--- src/rtl/pwm_tone_meter.sv ---
// pwm_tone_meter: measures the half-period of a square-wave tone on pwm_in in
// new_clk_in cycles. A tone that toggles every C+1 clocks reads back as C, the
// same convention the tone generator uses for counter_value_button.
//
// Build option: define PWM_TONE_METER_STABLE_EN to require STABLE_N
// consecutive matching measurements (within TOL) before tone_valid rises.
// Without it, the first measurement after arming locks immediately and
// measured_count simply tracks every measurement.
module pwm_tone_meter #(
  parameter int unsigned WIDTH    = 20,
  parameter int unsigned TIMEOUT  = 20'hFFFFF,
  parameter int unsigned TOL      = 1,
  parameter int unsigned STABLE_N = 3
) (
  input  logic             new_clk_in,
  input  logic             rst,
  input  logic             pwm_in,
  output logic [WIDTH-1:0] measured_count,
  output logic             sample_strobe,
  output logic             tone_valid,
  output logic             silent
);

  localparam logic [1:0] IDLE   = 2'd0;
  localparam logic [1:0] ARMED  = 2'd1;
  localparam logic [1:0] LOCKED = 2'd2;

  // Match counter only has to hold 0..STABLE_N.
  localparam int unsigned MW = (STABLE_N < 2) ? 1 : $clog2(STABLE_N + 1);

  localparam logic [WIDTH-1:0] TIMEOUT_C = WIDTH'(TIMEOUT);
  localparam logic [WIDTH:0]   TOL_C     = (WIDTH + 1)'(TOL);
  localparam logic [MW-1:0]    STABLE_C  = MW'(STABLE_N);
  localparam logic [MW-1:0]    MATCH_ONE = MW'(1);

  logic             s1, s2, s3;
  logic             pwm_edge;
  logic [WIDTH-1:0] hc;
  logic             timeout;

  logic [1:0]       state, state_nxt;
  logic [MW-1:0]    match_cnt, match_nxt, match_inc;
  logic [WIDTH-1:0] meas_nxt;
  logic             strobe_nxt;

  logic [WIDTH:0]   hc_x, meas_x, m_diff;
  logic             m_match;

  // Two-flop synchronizer for the asynchronous tone, plus a history flop.
  // NOTE: sequential state uses non-blocking assignments so every flop samples
  // the values that existed before the clock edge, independent of block order.
  always_ff @(posedge new_clk_in or posedge rst) begin
    if (rst) begin
      s1 <= 1'b0;
      s2 <= 1'b0;
      s3 <= 1'b0;
    end else begin
      s1 <= pwm_in;
      s2 <= s1;
      s3 <= s2;
    end
  end

  // Both polarities of transition count as an edge.
  assign pwm_edge = s2 ^ s3;

  // Silence is declared once the half-period counter saturates.
  assign timeout = (hc == TIMEOUT_C);

  // Half-period counter: restarts on every edge, holds at TIMEOUT.
  always_ff @(posedge new_clk_in or posedge rst) begin
    if (rst) begin
      hc <= '0;
    end else if (pwm_edge) begin
      hc <= '0;
    end else if (!timeout) begin
      hc <= hc + WIDTH'(1);
    end
  end

  // Distance between this measurement and the previous one, one bit wider so
  // the subtraction can never wrap.
  always_comb begin
    hc_x   = {1'b0, hc};
    meas_x = {1'b0, measured_count};
    if (hc_x >= meas_x) begin
      m_diff = hc_x - meas_x;
    end else begin
      m_diff = meas_x - hc_x;
    end
    m_match = (m_diff <= TOL_C);
  end

  // Match count after a measurement: restart on the first sample or on a
  // mismatch, otherwise count up and hold at STABLE_N.
  always_comb begin
    if ((match_cnt == '0) || !m_match) begin
      match_inc = MATCH_ONE;
    end else if (match_cnt >= STABLE_C) begin
      match_inc = STABLE_C;
    end else begin
      match_inc = match_cnt + MATCH_ONE;
    end
  end

  // Next-state and next-output decision for IDLE / ARMED / LOCKED.
  // NOTE: every signal assigned here gets a default first, so no path through
  // the case statement can leave a value held and infer a latch.
  always_comb begin
    state_nxt  = state;
    match_nxt  = match_cnt;
    meas_nxt   = measured_count;
    strobe_nxt = 1'b0;

    if (timeout) begin
      // Silence wins; a coincident edge is then treated as a first edge.
      state_nxt = pwm_edge ? ARMED : IDLE;
      match_nxt = '0;
      meas_nxt  = '0;
    end else if (pwm_edge) begin
      case (state)
        IDLE: begin
          // First edge only starts a measurement window.
          state_nxt = ARMED;
          match_nxt = '0;
        end
        ARMED: begin
          meas_nxt   = hc;
          strobe_nxt = 1'b1;
          match_nxt  = match_inc;
`ifdef PWM_TONE_METER_STABLE_EN
          if (match_inc >= STABLE_C) begin
            state_nxt = LOCKED;
          end
`else
          state_nxt = LOCKED;
`endif
        end
        LOCKED: begin
          meas_nxt   = hc;
          strobe_nxt = 1'b1;
          match_nxt  = match_inc;
`ifdef PWM_TONE_METER_STABLE_EN
          if (!m_match) begin
            state_nxt = ARMED;
          end
`endif
        end
        default: begin
          state_nxt = IDLE;
          match_nxt = '0;
        end
      endcase
    end
  end

  // State and registered outputs; status flags follow the next state so they
  // change together with the strobe that caused the transition.
  always_ff @(posedge new_clk_in or posedge rst) begin
    if (rst) begin
      state          <= IDLE;
      match_cnt      <= '0;
      measured_count <= '0;
      sample_strobe  <= 1'b0;
      tone_valid     <= 1'b0;
      silent         <= 1'b1;
    end else begin
      state          <= state_nxt;
      match_cnt      <= match_nxt;
      measured_count <= meas_nxt;
      sample_strobe  <= strobe_nxt;
      tone_valid     <= (state_nxt == LOCKED);
      silent         <= (state_nxt == IDLE);
    end
  end

endmodule
--- config.mk ---
export PLATFORM = asap7
export DESIGN_NAME = pwm_tone_meter
export DESIGN_NICKNAME = d
export VERILOG_FILES = /design/src/rtl/pwm_tone_meter.sv
export SDC_FILE = /design/constraint.sdc
export NUM_CORES = 1
export LEC_CHECK = 0
export BUFFER_PORTS_ARGS = -buffer_cell BUFx2_ASAP7_75t_R
export CORE_AREA = 1 1 8.6 8.8
export CORNER = BC
export CTS_BUF_LIST = BUFx8_ASAP7_75t_R
export DETAILED_ROUTE_END_ITERATION = 10
export DIE_AREA = 0 0 9.6 9.8
export HOLD_SLACK_MARGIN = 12.0
export PLACE_DENSITY = 0.84
export SETUP_SLACK_MARGIN = 30.0
export SLEW_MARGIN = 40
export SYNTH_ARGS = -nofsm -noshare
export SYNTH_HDL_FRONTEND = slang
export SYNTH_SLANG_ARGS = --single-unit
--- constraint.sdc ---
# times in ps, capacitances in fF
create_clock -name new_clk_in -period 260 [get_ports new_clk_in]
set_input_delay 39 -clock new_clk_in [delete_from_list [all_inputs] [get_ports new_clk_in]]
set_output_delay 39 -clock new_clk_in [all_outputs]
set_load 3 [all_outputs]
--- asap7_excerpts/config.mk ---
# From asap7/config.mk (excerpt)
# A value set with ?= is a default, which the design's own settings replace.
export DONT_USE_CELLS          = *x1p*_ASAP7* *xp*_ASAP7*
export DONT_USE_CELLS          += SDF* ICG*
export IO_PLACER_H             ?= M4
export IO_PLACER_V             ?= M5
export MIN_ROUTING_LAYER       ?= M2
export MIN_CLK_ROUTING_LAYER   ?= M4
export MAX_ROUTING_LAYER       ?= M7
--- asap7_excerpts/tech.lef ---
# From asap7/lef/asap7_tech_1x_201209.lef (excerpt)
LAYER M2
  TYPE ROUTING ;
  DIRECTION HORIZONTAL ;
  WIDTH 0.018 ;
  PITCH 0.045 0.036 ;
END M2
LAYER M3
  TYPE ROUTING ;
  DIRECTION VERTICAL ;
  PITCH 0.036 ;
  WIDTH 0.018 ;
END M3
LAYER M4
  TYPE ROUTING ;
  DIRECTION HORIZONTAL ;
  PITCH 0.048 ;
  WIDTH 0.024 ;
END M4
LAYER M5
  TYPE ROUTING ;
  DIRECTION VERTICAL ;
  PITCH 0.048 ;
  WIDTH 0.024 ;
END M5
LAYER M6
  TYPE ROUTING ;
  DIRECTION HORIZONTAL ;
  PITCH 0.064 ;
  WIDTH 0.032 ;
END M6
LAYER M7
  TYPE ROUTING ;
  DIRECTION VERTICAL ;
  PITCH 0.064 ;
  WIDTH 0.032 ;
  TYPE ROUTING ;
  DIRECTION VERTICAL ;
END M7
# From asap7/lef/asap7sc7p5t_28_R_1x_220121a.lef (excerpt)
SITE asap7sc7p5t
  CLASS CORE ;
  SIZE 0.054 BY 0.270 ;
END asap7sc7p5t
--- asap7_excerpts/setRC.tcl ---
# From asap7/setRC.tcl (excerpt)
# Resistance in kohm and capacitance in fF, per um of wire. Final timing uses extracted values instead.
set_layer_rc -layer M2 -resistance 4.62311E-02 -capacitance 1.84542E-01
set_layer_rc -layer M3 -resistance 3.63251E-02 -capacitance 1.53955E-01
set_layer_rc -layer M4 -resistance 2.03083E-02 -capacitance 1.89434E-01
set_layer_rc -layer M5 -resistance 1.93005E-02 -capacitance 1.71593E-01
set_layer_rc -layer M6 -resistance 1.18619E-02 -capacitance 1.76146E-01
set_layer_rc -layer M7 -resistance 1.25311E-02 -capacitance 1.47030E-01
set_wire_rc -signal -resistance 3.23151E-02 -capacitance 1.73323E-01
set_wire_rc -clock -resistance 5.13971E-02 -capacitance 1.44549E-01
--- asap7_excerpts/cells.lib ---
/* Parts of the Liberty data used for synthesis and timing (excerpt, values as in the source).
   Cells: for some kinds of gate, the type with the most total area after synthesis of run 1. Some
   cells of the worst setup path after layout of run 1 are included. Delay tables are given for some
   arcs of that path, cut to the rows and columns near its slews and loads. Further tables are
   examples, with their first few index points only. All files have the units and conditions of the
   first. Everything else is left out. */
/* asap7/lib/NLDM/asap7sc7p5t_INVBUF_RVT_FF_nldm_220122.lib.gz */
library (asap7sc7p5t_INVBUF_RVT_FF_nldm_211120) {
  delay_model : table_lookup;
  capacitive_load_unit (1,ff);
  leakage_power_unit : "1pW";
  time_unit : "1ps";
  voltage_unit : "1V";
  nom_temperature : 0;
  nom_voltage : 0.77;
  operating_conditions (PVT_0P77V_0C) {
    process : 1;
    temperature : 0;
    voltage : 0.77;
  }
  lu_table_template (delay_template_7x7_x1) {
    variable_1 : input_net_transition;
    variable_2 : total_output_net_capacitance;
  }
  cell (BUFx3_ASAP7_75t_R) {
    area : 0.08748;
    pin (Y) {
      direction : output;
      function : "A";
      max_capacitance : 92.16;
      timing () {
        related_pin : "A";
        timing_sense : positive_unate;
        timing_type : combinational;
        cell_rise (delay_template_7x7_x1) {
          index_1 ("10, 20, 40");
          index_2 ("1.44, 2.88, 5.76");
          values ( \
            "13.1278, 14.7776, 17.6644", \
            "15.8255, 17.495, 20.3944", \
            "19.397, 21.1285, 24.0605" \
          );
        }
      }
    }
    pin (A) {
      direction : input;
      capacitance : 0.693513;
      rise_capacitance : 0.693366;
      fall_capacitance : 0.693513;
    }
  }
  cell (INVx1_ASAP7_75t_R) {
    area : 0.04374;
    leakage_power () {
      value : 32.6162;
    }
    pin (Y) {
      direction : output;
      function : "!A";
      max_capacitance : 46.08;
    }
    pin (A) {
      direction : input;
      capacitance : 0.683716;
      rise_capacitance : 0.683678;
      fall_capacitance : 0.683716;
    }
  }
}
/* asap7/lib/NLDM/asap7sc7p5t_OA_RVT_FF_nldm_211120.lib.gz */
library (asap7sc7p5t_OA_RVT_FF_nldm_211120) {
  power_lut_template (power_template_7x7_x1) {
    variable_1 : input_transition_time;
    variable_2 : total_output_net_capacitance;
  }
  cell (OAI22x1_ASAP7_75t_R) {
    area : 0.1458;
    leakage_power () {
      value : 120.078;
    }
    pin (Y) {
      direction : output;
      function : "(!A1 * !A2) + (!B1 * !B2)";
      max_capacitance : 46.08;
      internal_power () {
        related_pin : "B2";
        when : "(!A1 * A2 * !B1)";
        rise_power (power_template_7x7_x1) {
          index_1 ("5, 10, 20");
          index_2 ("0.72, 1.44");
          values ( \
            "0.504092, 0.50543", \
            "0.495454, 0.495867", \
            "0.493895, 0.494897" \
          );
        }
      }
    }
    pin (A1) {
      direction : input;
      capacitance : 1.19764;
      rise_capacitance : 1.18129;
      fall_capacitance : 1.19764;
    }
    pin (A2) {
      direction : input;
      capacitance : 1.33519;
      rise_capacitance : 1.33519;
      fall_capacitance : 1.33423;
    }
    pin (B1) {
      direction : input;
      capacitance : 1.10439;
      rise_capacitance : 1.10301;
      fall_capacitance : 1.10439;
    }
    pin (B2) {
      direction : input;
      capacitance : 1.24926;
      rise_capacitance : 1.24926;
      fall_capacitance : 1.23281;
    }
  }
}
/* asap7/lib/NLDM/asap7sc7p5t_SIMPLE_RVT_FF_nldm_211120.lib.gz */
library (asap7sc7p5t_SIMPLE_RVT_FF_nldm_250407) {
  lu_table_template (delay_template_7x7) {
    variable_1 : input_net_transition;
    variable_2 : total_output_net_capacitance;
  }
  cell (AND2x2_ASAP7_75t_R) {
    area : 0.08748;
    cell_leakage_power : 91.3895;
    leakage_power () {
      value : 91.3895;
    }
    pin (Y) {
      direction : output;
      function : "(A * B)";
      max_capacitance : 92.16;
    }
    pin (A) {
      direction : input;
      capacitance : 0.565527;
      rise_capacitance : 0.565527;
      fall_capacitance : 0.554236;
    }
    pin (B) {
      direction : input;
      capacitance : 0.577011;
      rise_capacitance : 0.576139;
      fall_capacitance : 0.577011;
    }
  }
  cell (AND3x1_ASAP7_75t_R) {
    area : 0.08748;
    pin (Y) {
      direction : output;
      function : "(A * B * C)";
      max_capacitance : 46.08;
      timing () {
        related_pin : "B";
        timing_sense : positive_unate;
        timing_type : combinational;
        cell_rise (delay_template_7x7) {
          index_1 ("5, 10");
          index_2 ("0.72, 1.44");
          values ( \
            "16.7725, 19.377", \
            "17.7186, 20.3156" \
          );
        }
      }
    }
    pin (A) {
      direction : input;
      capacitance : 0.653322;
      rise_capacitance : 0.652422;
      fall_capacitance : 0.653322;
    }
    pin (B) {
      direction : input;
      capacitance : 0.612447;
      rise_capacitance : 0.612447;
      fall_capacitance : 0.601276;
    }
    pin (C) {
      direction : input;
      capacitance : 0.645417;
      rise_capacitance : 0.645417;
      fall_capacitance : 0.633478;
    }
  }
  cell (NOR3x1_ASAP7_75t_R) {
    area : 0.16038;
    pin (Y) {
      direction : output;
      function : "(!A * !B * !C)";
      max_capacitance : 46.08;
      timing () {
        related_pin : "C";
        timing_sense : negative_unate;
        timing_type : combinational;
        cell_rise (delay_template_7x7) {
          index_1 ("10, 20, 40");
          index_2 ("1.44, 2.88, 5.76, 11.52");
          values ( \
            "11.7959, 15.6002, 23.1155, 38.0674", \
            "13.5106, 17.5203, 25.0658, 40.0496", \
            "15.7221, 20.1755, 28.3482, 43.5199" \
          );
        }
      }
    }
    pin (A) {
      direction : input;
      capacitance : 1.43523;
      rise_capacitance : 1.43523;
      fall_capacitance : 1.43052;
    }
    pin (B) {
      direction : input;
      capacitance : 1.39649;
      rise_capacitance : 1.34722;
      fall_capacitance : 1.39649;
    }
    pin (C) {
      direction : input;
      capacitance : 1.3572;
      rise_capacitance : 1.30257;
      fall_capacitance : 1.3572;
    }
  }
  cell (OR3x4_ASAP7_75t_R) {
    area : 0.13122;
    pin (Y) {
      direction : output;
      function : "(A) + (B) + (C)";
      max_capacitance : 184.32;
      timing () {
        related_pin : "C";
        timing_sense : positive_unate;
        timing_type : combinational;
        cell_rise (delay_template_7x7) {
          index_1 ("10, 20");
          index_2 ("2.88, 5.76, 11.52");
          values ( \
            "17.5928, 20.0984, 24.4313", \
            "20.703, 23.1804, 27.4919" \
          );
        }
      }
    }
    pin (A) {
      direction : input;
      capacitance : 0.654447;
      rise_capacitance : 0.654447;
      fall_capacitance : 0.653535;
    }
    pin (B) {
      direction : input;
      capacitance : 0.61331;
      rise_capacitance : 0.601332;
      fall_capacitance : 0.61331;
    }
    pin (C) {
      direction : input;
      capacitance : 0.642274;
      rise_capacitance : 0.629665;
      fall_capacitance : 0.642274;
    }
  }
  cell (OR4x1_ASAP7_75t_R) {
    area : 0.10206;
    pin (Y) {
      direction : output;
      function : "(A) + (B) + (C) + (D)";
      max_capacitance : 46.08;
      timing () {
        related_pin : "C";
        timing_sense : positive_unate;
        timing_type : combinational;
        cell_fall (delay_template_7x7) {
          index_1 ("20, 40");
          index_2 ("1.44, 2.88, 5.76");
          values ( \
            "30.5369, 35.2469, 43.1719", \
            "33.6204, 38.3894, 46.3987" \
          );
        }
      }
    }
    pin (A) {
      direction : input;
      capacitance : 0.65693;
      rise_capacitance : 0.65693;
      fall_capacitance : 0.65538;
    }
    pin (B) {
      direction : input;
      capacitance : 0.613645;
      rise_capacitance : 0.602144;
      fall_capacitance : 0.613645;
    }
    pin (C) {
      direction : input;
      capacitance : 0.612334;
      rise_capacitance : 0.599666;
      fall_capacitance : 0.612334;
    }
    pin (D) {
      direction : input;
      capacitance : 0.630443;
      rise_capacitance : 0.61667;
      fall_capacitance : 0.630443;
    }
  }
  cell (XNOR2x2_ASAP7_75t_R) {
    area : 0.16038;
    cell_leakage_power : 154.365;
    leakage_power () {
      value : 154.365;
    }
    pin (Y) {
      direction : output;
      function : "(A * B) + (!A * !B)";
      max_capacitance : 92.16;
    }
    pin (A) {
      direction : input;
      capacitance : 1.08224;
      rise_capacitance : 1.07583;
      fall_capacitance : 1.08224;
    }
    pin (B) {
      direction : input;
      capacitance : 1.01434;
      rise_capacitance : 1.01434;
      fall_capacitance : 0.918217;
    }
  }
}
/* asap7/lib/NLDM/asap7sc7p5t_SEQ_RVT_FF_nldm_220123.lib */
library (asap7sc7p5t_SEQ_RVT_FF_nldm_220123) {
  lu_table_template (delay_template_7x7) {
    variable_1 : input_net_transition;
    variable_2 : total_output_net_capacitance;
  }
  power_lut_template (passive_power_template_7x1) {
    variable_1 : input_transition_time;
  }
  cell (DFFASRHQNx1_ASAP7_75t_R) {
    area : 0.37908;
    leakage_power () {
      value : 190.671;
    }
    pin (QN) {
      direction : output;
      function : "IQN";
      max_capacitance : 46.08;
      timing () {
        related_pin : "CLK";
        timing_sense : non_unate;
        timing_type : rising_edge;
        cell_fall (delay_template_7x7) {
          index_1 ("5, 10, 20");
          index_2 ("2.88, 5.76, 11.52");
          values ( \
            "46.7566, 56.3899, 71.9257", \
            "48.2945, 57.9249, 73.4601", \
            "51.0991, 60.73, 76.2625" \
          );
        }
      }
    }
    pin (CLK) {
      direction : input;
      capacitance : 0.503152;
      rise_capacitance : 0.503152;
      fall_capacitance : 0.502958;
      internal_power () {
        when : "(!D * !RESETN * !SETN * !QN)";
        rise_power (passive_power_template_7x1) {
          index_1 ("5, 10");
          values ( \
            "0.3345, 0.32966" \
          );
        }
      }
    }
    pin (D) {
      direction : input;
      capacitance : 0.623429;
      rise_capacitance : 0.623429;
      fall_capacitance : 0.620511;
    }
    pin (RESETN) {
      direction : input;
      capacitance : 0.802909;
      rise_capacitance : 0.802909;
      fall_capacitance : 0.800303;
    }
    pin (SETN) {
      direction : input;
      capacitance : 1.16446;
      rise_capacitance : 1.16211;
      fall_capacitance : 1.16446;
    }
    ff (IQN,IQNN) {
      clear : "!SETN";
      clocked_on : "CLK";
      next_state : "!D";
      preset : "!RESETN";
    }
  }
}
# Cells and area after synthesis of run 1, for the excerpt's cell types
# cell_type count area_um2
set synth_cells_by_type {}
lappend synth_cells_by_type {DFFASRHQNx1 48 18.196}
lappend synth_cells_by_type {OAI22x1 22 3.208}
lappend synth_cells_by_type {XNOR2x2 10 1.604}
lappend synth_cells_by_type {INVx1 31 1.356}
lappend synth_cells_by_type {AND2x2 10 0.875}
lappend synth_cells_by_type {AND3x1 8 0.700}
lappend synth_cells_by_type {OR4x1 4 0.408}
lappend synth_cells_by_type {NOR3x1 2 0.321}
lappend synth_cells_by_type {BUFx3 2 0.175}
lappend synth_cells_by_type {OR3x4 1 0.131}
lappend synth_cells_by_type {{other types (17)} 57 5.934}
lappend synth_cells_by_type {total 195 32.907}

# Slew, load and delay along the final worst setup path of run 1
# Loads are pin plus wire capacitance. Wire resistance can move a delay away from a plain table lookup.
dict set report layout_launch {
  kind {reg2reg}
  launch_clock_arrival_ps 36.4
}
# cell_type pins edges wire_delay_in_ps input_slew_ps output_load_fF arc_delay_ps
set layout_path_arcs {}
lappend layout_path_arcs {DFFASRHQNx1 CLK->QN rise->fall 0.0 12.6 4.13 53.1}
lappend layout_path_arcs {OR4x1 C->Y fall->fall 0.2 34.3 5.06 43.1}
lappend layout_path_arcs {OR3x2 A->Y fall->fall 0.8 33.4 4.10 35.3}
lappend layout_path_arcs {NOR3x1 C->Y fall->rise 0.2 17.9 4.91 22.2}
lappend layout_path_arcs {BUFx3 A->Y rise->rise 0.3 36.6 4.90 22.3}
lappend layout_path_arcs {OR3x4 C->Y rise->rise 0.5 14.3 0.73 17.1}
lappend layout_path_arcs {AND3x1 B->Y rise->rise 0.1 5.7 0.69 16.8}
dict set report layout_path_end {
  arrival_time_ps 248.4
  required_time_ps 282.7
  slack_ps 34.4
}

==> flow_summary_export.csv, run 1 <==
group,metric,value,unit
synthesis,syn-cell-area,32.9,µm²
worst_setup_path,crit_slowest_cell,"DFFASRHQNx1",
timing,final-max-slew-violation-count,0,
min_path,hold_start,"pwm_in",
power_and_ir_drop,swShare,37.6,%
floorplanning,rows,28,
routing,post_drt_wl_per_cell,1.55,µm
final_layout,final_util,69.6,%
cts,clk_pin_slew,13,ps
final_layout,syn_to_final_growth,20.9,%
timing,holdWs,12.5,ps
timing,fin_ws,34.4,ps
placed_design,portBuffers,25,
synthesis,synth_area_leaders,"DFFASRHQNx1 (55%), OAI22x1 (9.7%), XNOR2x2 (4.9%)",
global_routing,grt_pass1_wl,857,µm
synthesis,synthCells,195,
routing,drtAntennaViolNets,0,
timing,hold_violations,0,
timing,fin_crit_sh,86.8,%
cts,clockBufferDepth,2,
timing,fmax,4.43,GHz
power_and_ir_drop,p_seq_share,35.9,%
power_and_ir_drop,p_leak,17.3,nW
run_status,status,"completed",
synthesis,synth_simple_gate_area_share,16.3,%
placed_design,hpwl,379,µm
synthesis,synth-main-ff-cell,"DFFASRHQNx1",
floorplanning,dieWidth,9.60,µm
power_and_ir_drop,p_int,406,µW
job,cap_violations,0,
routing,viasPerCell,6.08,
cts,cts_sinks,48,
power_and_ir_drop,p_total,652,µW
routing,drc,0,
final_layout,final_cell_mix,"DFFASRHQNx1 (48), TIEHIx1 (48), INVx1 (31)",
min_path,worstHoldPathType,"in2reg",
floorplanning,coreArea,57.2,µm²
timing,finClkSkew,2.07,ps
worst_setup_path,critPathLaunchType,"register",
floorplanning,die_h,9.80,µm
power_and_ir_drop,power.density,16400,nW/µm²
routing,wirelength,516,µm
worst_setup_path,worstPathMaxFanout,6,
cts,cts_setup_buffers,0,
routing,vias,2024,
cts,insertion_delay,37,ps
power_and_ir_drop,switchingPower,245,µW
floorplanning,io_pins,26,
worst_setup_path,worstPathRequired,283,ps
worst_setup_path,slowest_delay,53,ps
global_routing,grt_max_degree,38,
timing,setup_viol,0,
worst_setup_path,critPathCaptureType,"register",
min_path,hold_depth,2,
cts,cts_tree,"done",
placed_design,place_area,38.5,µm²
synthesis,yosysWarnings,1,
synthesis,synth_comb_area_leader,"simple AND/OR/NAND/NOR gates",
timing,grt_setup_unrepaired,"no",
synthesis,ys_ff_latch,48,
cts,h-tree-depth,2,
final_layout,final_area,39.8,µm²
timing,relSlewSlack,76.0,%
final_layout,nNetsFinal,280,
final_layout,final_cells,333,
timing,fin_setup_tns,0,ps
min_path,hold_end,"s1",
placed_design,dp_slack,31.5,ps
worst_setup_path,rr_startpoint,"hc[12]",
synthesis,synthXorXnorAreaFrac,5.85,%
synthesis,synth-compound-area-share,15.3,%
power_and_ir_drop,ir_drop,4.78,mV
synthesis,synth-adder-area-share,0,%
global_routing,grt_pass1_vias,1917,
cts,cts_root_buffer,"BUFx8",
final_layout,n_antenna_cell,0,
worst_setup_path,reg2reg_depth,6,
cts,cts_made_buffers,5,
floorplanning,die-area,94.1,µm²
synthesis,yosysSeqAreaShare,55.3,%
power_and_ir_drop,pwr-share-comb,32.4,%
global_routing,gr-usage-all-layers,7.12,%
synthesis,syn_area_per_cell,0.169,µm²
timing,period_needed,226,ps
floorplanning,start_util,57.6,%
placed_design,place_congestion,0.505,
synthesis,synth_top_area_share,55.3,%
final_layout,drive_above_1_share,30.0,%
routing,drt_iter0_markers,33,
worst_setup_path,r2r_slack,34,ps
synthesis,async_flop_share,100,%
worst_setup_path,worst-setup-path-type,"reg2reg",
routing,drt_first_pass_iters,3,
timing,worstMarginPinSlew,76.9,ps
synthesis,ys_types,27,
global_routing,grt_remaining_overflow,0,
synthesis,synth_area_leader_cell,"DFFASRHQNx1",
worst_setup_path,r2r-end,"hc[1]",
power_and_ir_drop,p_clk_share,31.8,%
worst_setup_path,worstPathArrival,248,ps
placed_design,placedCellCount,325,
worst_setup_path,path_cells,"OR4x1 -> OR3x2 -> NOR3x1 -> BUFx3 -> OR3x4 -> AND3x1",
==> how the worst max path moves through the flow <==
stage,from,to,cells past startpoint
after floorplan,hc[10],hc[18],5
final,hc[12],hc[1],6
after CTS,hc[12],hc[18],5
after detailed placement,hc[12],measured_count[9],5
after global routing,hc[12],hc[1],6
after global placement,hc[2],measured_count[7],5
==> state kept, by name, summed over array words and instances (netlist names) <==
signal and flops:
hc 20, measured_count 20, state 2, s1 1, s2 1, s3 1
sample_strobe 1, silent 1, tone_valid 1
==> cell type report <==
| cell class | count | area (µm²) |
|---|---|---|
| timing repair buffer | 37 | 2.92 |
| fill | 313 | 17.4 |
| tie | 48 | 2.10 |
| multi-input combinational | 106 | 12.4 |
| inverter | 31 | 1.36 |
| clock buffer | 7 | 1.22 |
| sequential | 48 | 18.2 |
| tap | 56 | 1.63 |
==> cell usage after synthesis, types with 3 or more instances <==
| library cell | n |
|---|---|
| AND2x2 | 10 |
| OR4x2 | 3 |
| OR2x2 | 3 |
| DFFASRHQNx1 | 48 |
| OAI21x1 | 6 |
| AND4x1 | 4 |
| XNOR2x2 | 10 |
| NOR2x1 | 5 |
| OAI22x1 | 22 |
| NAND2x1 | 6 |
| INVx1 | 31 |
| OA211x2 | 5 |
| OR4x1 | 4 |
| OR3x1 | 5 |
| OR3x2 | 4 |
| AND3x1 | 8 |
| BUFx2 | 3 |
| AOI21x1 | 3 |
| BUFx6f | 4 |
==> layer usage <==
layer	share of wire (%)	wire length, µm	vias up	track usage, %
M7	0	0	-	0
M6	0	0	0	0
M5	2.1	11	0	2.05
M4	8.1	42	18	2.68
M3	53	276	94	15.1
M2	36	186	1144	14.8
M1	-	-	768	-
==> power by group through the flow <==
stage | combinational, mW | clock (mW) | sequential [mW]
6_report | 0.211 | 0.207 | 0.234
5_1_grt | 0.219 | 0.216 | 0.235
4_1_cts | 0.212 | 0.209 | 0.234
3_5_place_dp | 0.209 | 0 | 0.238
3_3_place_gp | 0.207 | 0 | 0.237
2_1_floorplan | 0.194 | 0 | 0.236
==> critical path: cells and delay by family (launching register included) <==
family	cells	cell delay [ps]
AND/OR/NAND/NOR	5	134
flip-flops	1	53
buffers and inverters	1	22
==> timing repair <==
action	in CTS	in global routing
setup endpoints to repair	6	0
endpoints found under the hold margin	1	0
gates resized for setup	1	0
hold buffers	1	0
==> cells by family (layout without fill, tap and decap cells) <==
kind of cell | after synthesis | in the layout
other cells | 1 | 48
simple gates | 56 | 56
flops | 48 | 48
buf+inv | 40 | 75
xor+xnor | 12 | 12
compound gates | 38 | 38
Note: power is estimated with default switching activity, not from simulation.
==> inputs of run 2 (changes only) <==
CORE_AREA = 1 1 8.7 8.9   (was 1 1 8.6 8.8)
CTS_BUF_LIST = not set   (was BUFx8_ASAP7_75t_R)
DIE_AREA = 0 0 9.7 9.9   (was 0 0 9.6 9.8)
PLACE_DENSITY = 0.82   (was 0.84)
==> run 2 against run 1 <==
Against the previous run: power down 8.4%; largest cell class unchanged; maximum frequency up 0.80%; clock skew up 1.3 ps; sequential share of layout area down 0.20 points; global-route usage down 0.17 points; largest power group unchanged.
==> flow_summary_export.csv, run 2 (synthesized netlist as in run 1, its figures left out) <==
group,metric,value,unit
run_status,status,"completed",
global_routing,grt_max_degree,26,
routing,drt_first_pass_iters,2,
timing,hold_violations,0,
final_layout,drive_above_1_share,32.5,%
worst_setup_path,reg2reg_depth,5,
min_path,worstHoldPathType,"in2reg",
cts,cts_root_buffer,"BUFx2",
cts,cts_sinks,48,
routing,vias,2084,
cts,clk_pin_slew,30,ps
final_layout,final_cell_mix,"DFFASRHQNx1 (48), TIEHIx1 (48), BUFx2 (33)",
global_routing,gr-usage-all-layers,6.94,%
floorplanning,die_h,9.90,µm
timing,grt_setup_unrepaired,"no",
timing,worstMarginPinSlew,138,ps
timing,fin_setup_tns,0,ps
min_path,hold_depth,3,
final_layout,nNetsFinal,288,
routing,wirelength,516,µm
floorplanning,start_util,56.8,%
global_routing,grt_remaining_overflow,0,
timing,fin_ws,36.2,ps
global_routing,grt_pass1_wl,869,µm
job,cap_violations,0,
worst_setup_path,worst-setup-path-type,"reg2reg",
cts,insertion_delay,41,ps
worst_setup_path,worstPathArrival,252,ps
placed_design,place_congestion,0.513,
placed_design,dp_slack,26.7,ps
floorplanning,dieWidth,9.70,µm
power_and_ir_drop,power.density,14900,nW/µm²
power_and_ir_drop,p_leak,17.7,nW
timing,fmax,4.47,GHz
placed_design,hpwl,388,µm
floorplanning,rows,28,
cts,cts_made_buffers,5,
timing,finClkSkew,3.40,ps
global_routing,grt_pass1_vias,1911,
timing,relSlewSlack,56.9,%
cts,cts_tree,"done",
timing,setup_viol,0,
power_and_ir_drop,ir_drop,4.80,mV
floorplanning,io_pins,26,
cts,h-tree-depth,2,
worst_setup_path,worstPathRequired,288,ps
routing,viasPerCell,6.09,
floorplanning,die-area,96.0,µm²
final_layout,top_regs,"hc: 20 flops, measured_count: 20 flops, state: 2 flops",
floorplanning,coreArea,58.0,µm²
routing,drtAntennaViolNets,0,
routing,post_drt_wl_per_cell,1.51,µm
final_layout,syn_to_final_growth,21.4,%
placed_design,portBuffers,25,
worst_setup_path,critPathLaunchType,"register",
timing,final-max-slew-violation-count,0,
worst_setup_path,worstPathMaxFanout,5,
timing,fin_crit_sh,86.1,%
cts,clockBufferDepth,2,
worst_setup_path,critPathCaptureType,"register",
routing,drc,0,
routing,drt_iter0_markers,32,
final_layout,n_antenna_cell,0,
timing,period_needed,224,ps
run 2: timing repair:
item / in CTS / in global routing
hold buffers: 2 / 0
gates cloned: 0 / 1
pin swaps: 0 / 1
resized for setup: 1 / 1
endpoints found under the setup margin: 21 / 21
endpoints found under the hold margin: 1 / 0
setup buffers: 0 / 5
run 2: cell type report:
class | count | area, µm²
clock buffers | 7 | 0.671
clock inverters | 1 | 0.0729
fillers | 303 | 18.0
inverters | 31 | 1.36
multi-input cells | 107 | 12.5
flip-flops and latches | 48 | 18.2
well taps | 56 | 1.63
tie cells | 48 | 2.10
repair buffers | 44 | 3.46
run 2: power breakdown:
part / switching [mW] / total, mW / internal, mW
Clock: 0.0869 / 0.146 / 0.0595
Combinational: 0.141 / 0.218 / 0.0770
Sequential: 0.0218 / 0.232 / 0.210
Total: 0.250 / 0.597 / 0.347
run 2: worst paths after layout:
path,startpoint,to,slack [ps]
max,hc[11],hc[18],36
min,pwm_in,s1,18
max reg2reg,hc[11],hc[18],36
min reg2reg,s1,s2,32
max in group asynchronous,rst,hc[9],165
min in group asynchronous,rst,sample_strobe,23
run 2: layer usage:
layer  GRT usage [%]  up-vias  wire, µm
M1                 -      787         -
M2              15.2     1174       191
M3              14.8      107       271
M4              1.69       16        42
M5              2.20        0        10
M6                 0        0         0
M7                 0        -         0
run 2: worst max-delay path: stages, from the launching register on:
cell and delay [ps]:
DFFASRHQNx1 56, OR4x2 43, OR3x2 33, OR5x1 39
XOR2x2 27, AND2x2 14
run 2: metrics by stage:
step | util [%] | area, µm² | hold slack, ps | power [mW] | instances
2_1_floorplan | - | 35.0 | 29.0 | 0.431 | 242
3_3_place_gp | 66.4 | 38.5 | 31.1 | 0.443 | 326
3_5_place_dp | 66.4 | 38.5 | 31.7 | 0.446 | 326
4_1_cts | 68.0 | 39.4 | 17.3 | 0.590 | 336
5_1_grt | 68.9 | 40.0 | 16.5 | 0.614 | 342
6_report | 68.9 | 40.0 | 18.0 | 0.597 | 342
==> inputs of run 3 (changes only) <==
CORE_AREA = 1 1 9.6 8.1   (was 1 1 8.7 8.9)
DIE_AREA = 0 0 10.6 9.1   (was 0 0 9.7 9.9)
==> run 3 against run 2 <==
Against the previous run: die area up 0.45%; sequential share of layout area grew 0.64 points; cell count down 2.3%; largest power group unchanged; utilization decreased by 3.1 points; count of clock-buffer cells in the layout decreased by 1; clock skew grew 1.3 ps; largest cell class unchanged; wire length decreased by 1.9%.
==> flow_summary_export.csv, run 3 (synthesized netlist as in run 1, its figures left out) <==
group,metric,value,unit
timing,hold_violations,0,
power_and_ir_drop,switchingPower,255,µW
worst_setup_path,worst-setup-path-type,"reg2reg",
worst_setup_path,slowest_delay,56,ps
global_routing,grt_remaining_overflow,0,
power_and_ir_drop,p_clk_share,24.3,%
worst_setup_path,critPathCaptureType,"register",
timing,fin_setup_tns,0,ps
cts,cts_sinks,48,
worst_setup_path,worstPathRequired,291,ps
cts,cts_tree,"done",
power_and_ir_drop,p_int,332,µW
timing,grt_setup_unrepaired,"no",
floorplanning,io_pins,26,
final_layout,final_cells,334,
worst_setup_path,worstPathMaxFanout,5,
floorplanning,dieWidth,10.6,µm
timing,period_needed,225,ps
final_layout,final_util,65.8,%
routing,wirelength,506,µm
power_and_ir_drop,pwr-share-comb,36.2,%
global_routing,grt_pass1_vias,1842,
floorplanning,die_h,9.10,µm
power_and_ir_drop,p_total,587,µW
final_layout,final_area,39.4,µm²
job,cap_violations,0,
cts,insertion_delay,42,ps
power_and_ir_drop,power.density,14900,nW/µm²
placed_design,hpwl,349,µm
power_and_ir_drop,p_leak,17.1,nW
cts,cts_made_buffers,5,
floorplanning,die-area,96.5,µm²
placed_design,place_congestion,0.519,
power_and_ir_drop,p_seq_share,39.5,%
global_routing,grt_max_degree,49,
worst_setup_path,r2r_slack,35,ps
routing,viasPerCell,6.03,
final_layout,n_antenna_cell,0,
final_layout,syn_to_final_growth,19.8,%
power_and_ir_drop,swShare,43.4,%
placed_design,portBuffers,25,
timing,finClkSkew,4.66,ps
cts,clk_pin_slew,32,ps
final_layout,drive_above_1_share,31.2,%
final_layout,nNetsFinal,284,
cts,clockBufferDepth,2,
worst_setup_path,critPathLaunchType,"register",
timing,worstMarginPinSlew,104,ps
worst_setup_path,worstPathArrival,256,ps
timing,setup_viol,0,
floorplanning,coreArea,59.9,µm²
final_layout,final_cell_mix,"DFFASRHQNx1 (48), TIEHIx1 (48), BUFx2 (32)",
timing,fmax,4.44,GHz
routing,drt_first_pass_iters,4,
routing,drtAntennaViolNets,0,
final_layout,top_regs,"hc: 20 flops, measured_count: 20 flops, state: 2 flops",
cts,cts_root_buffer,"BUFx2",
routing,drc,0,
routing,drt_iter0_markers,93,
floorplanning,rows,26,
worst_setup_path,path_cells,"OR4x1 -> OR3x2 -> OR5x1 -> XOR2x2 -> AND2x2",
placed_design,place_area,38.0,µm²
global_routing,grt_pass1_wl,846,µm
timing,final-max-slew-violation-count,0,
worst_setup_path,crit_slowest_cell,"DFFASRHQNx1",
global_routing,gr-usage-all-layers,6.94,%
run_status,status,"completed",
cts,h-tree-depth,2,
timing,fin_crit_sh,86.6,%
min_path,worstHoldPathType,"in2reg",
floorplanning,start_util,54.9,%
routing,vias,2013,
power_and_ir_drop,ir_drop,8.06,mV
placed_design,placedCellCount,318,
routing,post_drt_wl_per_cell,1.51,µm
timing,relSlewSlack,67.5,%
==> run 3: changes by cell type in the layout (fill, tap and decap cells not counted) <==
cell	previous run	this run
BUFx12	1	0
BUFx2	33	32
BUFx3	17	14
BUFx8	0	1
INVx5	0	1
OR3x4	2	1
OR4x1	3	4
OR4x2	4	3
==> run 3: cell type report <==
type | count | area [µm²]
clock buffer | 6 | 0.539
clock inverter | 2 | 0.175
fill | 312 | 20.5
inverter | 31 | 1.36
multi-input combinational | 106 | 12.3
sequential | 48 | 18.2
tap | 52 | 1.52
tie | 48 | 2.10
timing repair buffer | 41 | 3.19
==> run 3: worst paths after layout <==
check / start / end / depth (start not counted)
max: hc[11] / hc[18] / 5
min: pwm_in / s1 / 3
max reg2reg: hc[11] / hc[18] / 5
min reg2reg: s1 / s2 / 1
max in group asynchronous: rst / silent / 3
min in group asynchronous: rst / measured_count[2] / 3
==> run 3: critical path, delay by kind of cell (launching register included) <==
| family | cells | cell delay, ps |
|---|---|---|
| simple gates | 4 | 130 |
| xor+xnor | 1 | 27 |
| flops | 1 | 56 |
==> run 3: repair_timing <==
action	in CTS	in global routing
endpoints found under the setup margin	1	13
setup buffers	1	5
endpoints found under the hold margin	1	0
hold buffers	2	0
gates resized for setup	0	0
==> run 3: layer usage <==
metal	routed length (µm)	vias up	global-route usage, %
M7	0	-	0
M6	0	0	0
M5	12	0	2.06
M4	53	14	2.70
M3	246	126	13.4
M2	194	1096	15.9
M1	-	777	-
==> run 3: power by group through the flow <==
stage | logic [mW] | registers [mW] | clock network [mW]
finish | 0.212 | 0.232 | 0.143
CTS | 0.211 | 0.233 | 0.145
floorplan | 0.194 | 0.236 | 0
global route | 0.221 | 0.234 | 0.151
detailed placement | 0.210 | 0.239 | 0
global placement | 0.209 | 0.238 | 0
==> run 3: per-stage QoR <==
step / setup WS, ps / hold slack, ps
floorplan: 42.2 / 29.0
global placement: 36.9 / 31.3
detailed placement: 34.0 / 31.9
CTS: 31.5 / 15.9
global route: 32.2 / 14.3
finish: 35.0 / 16.4
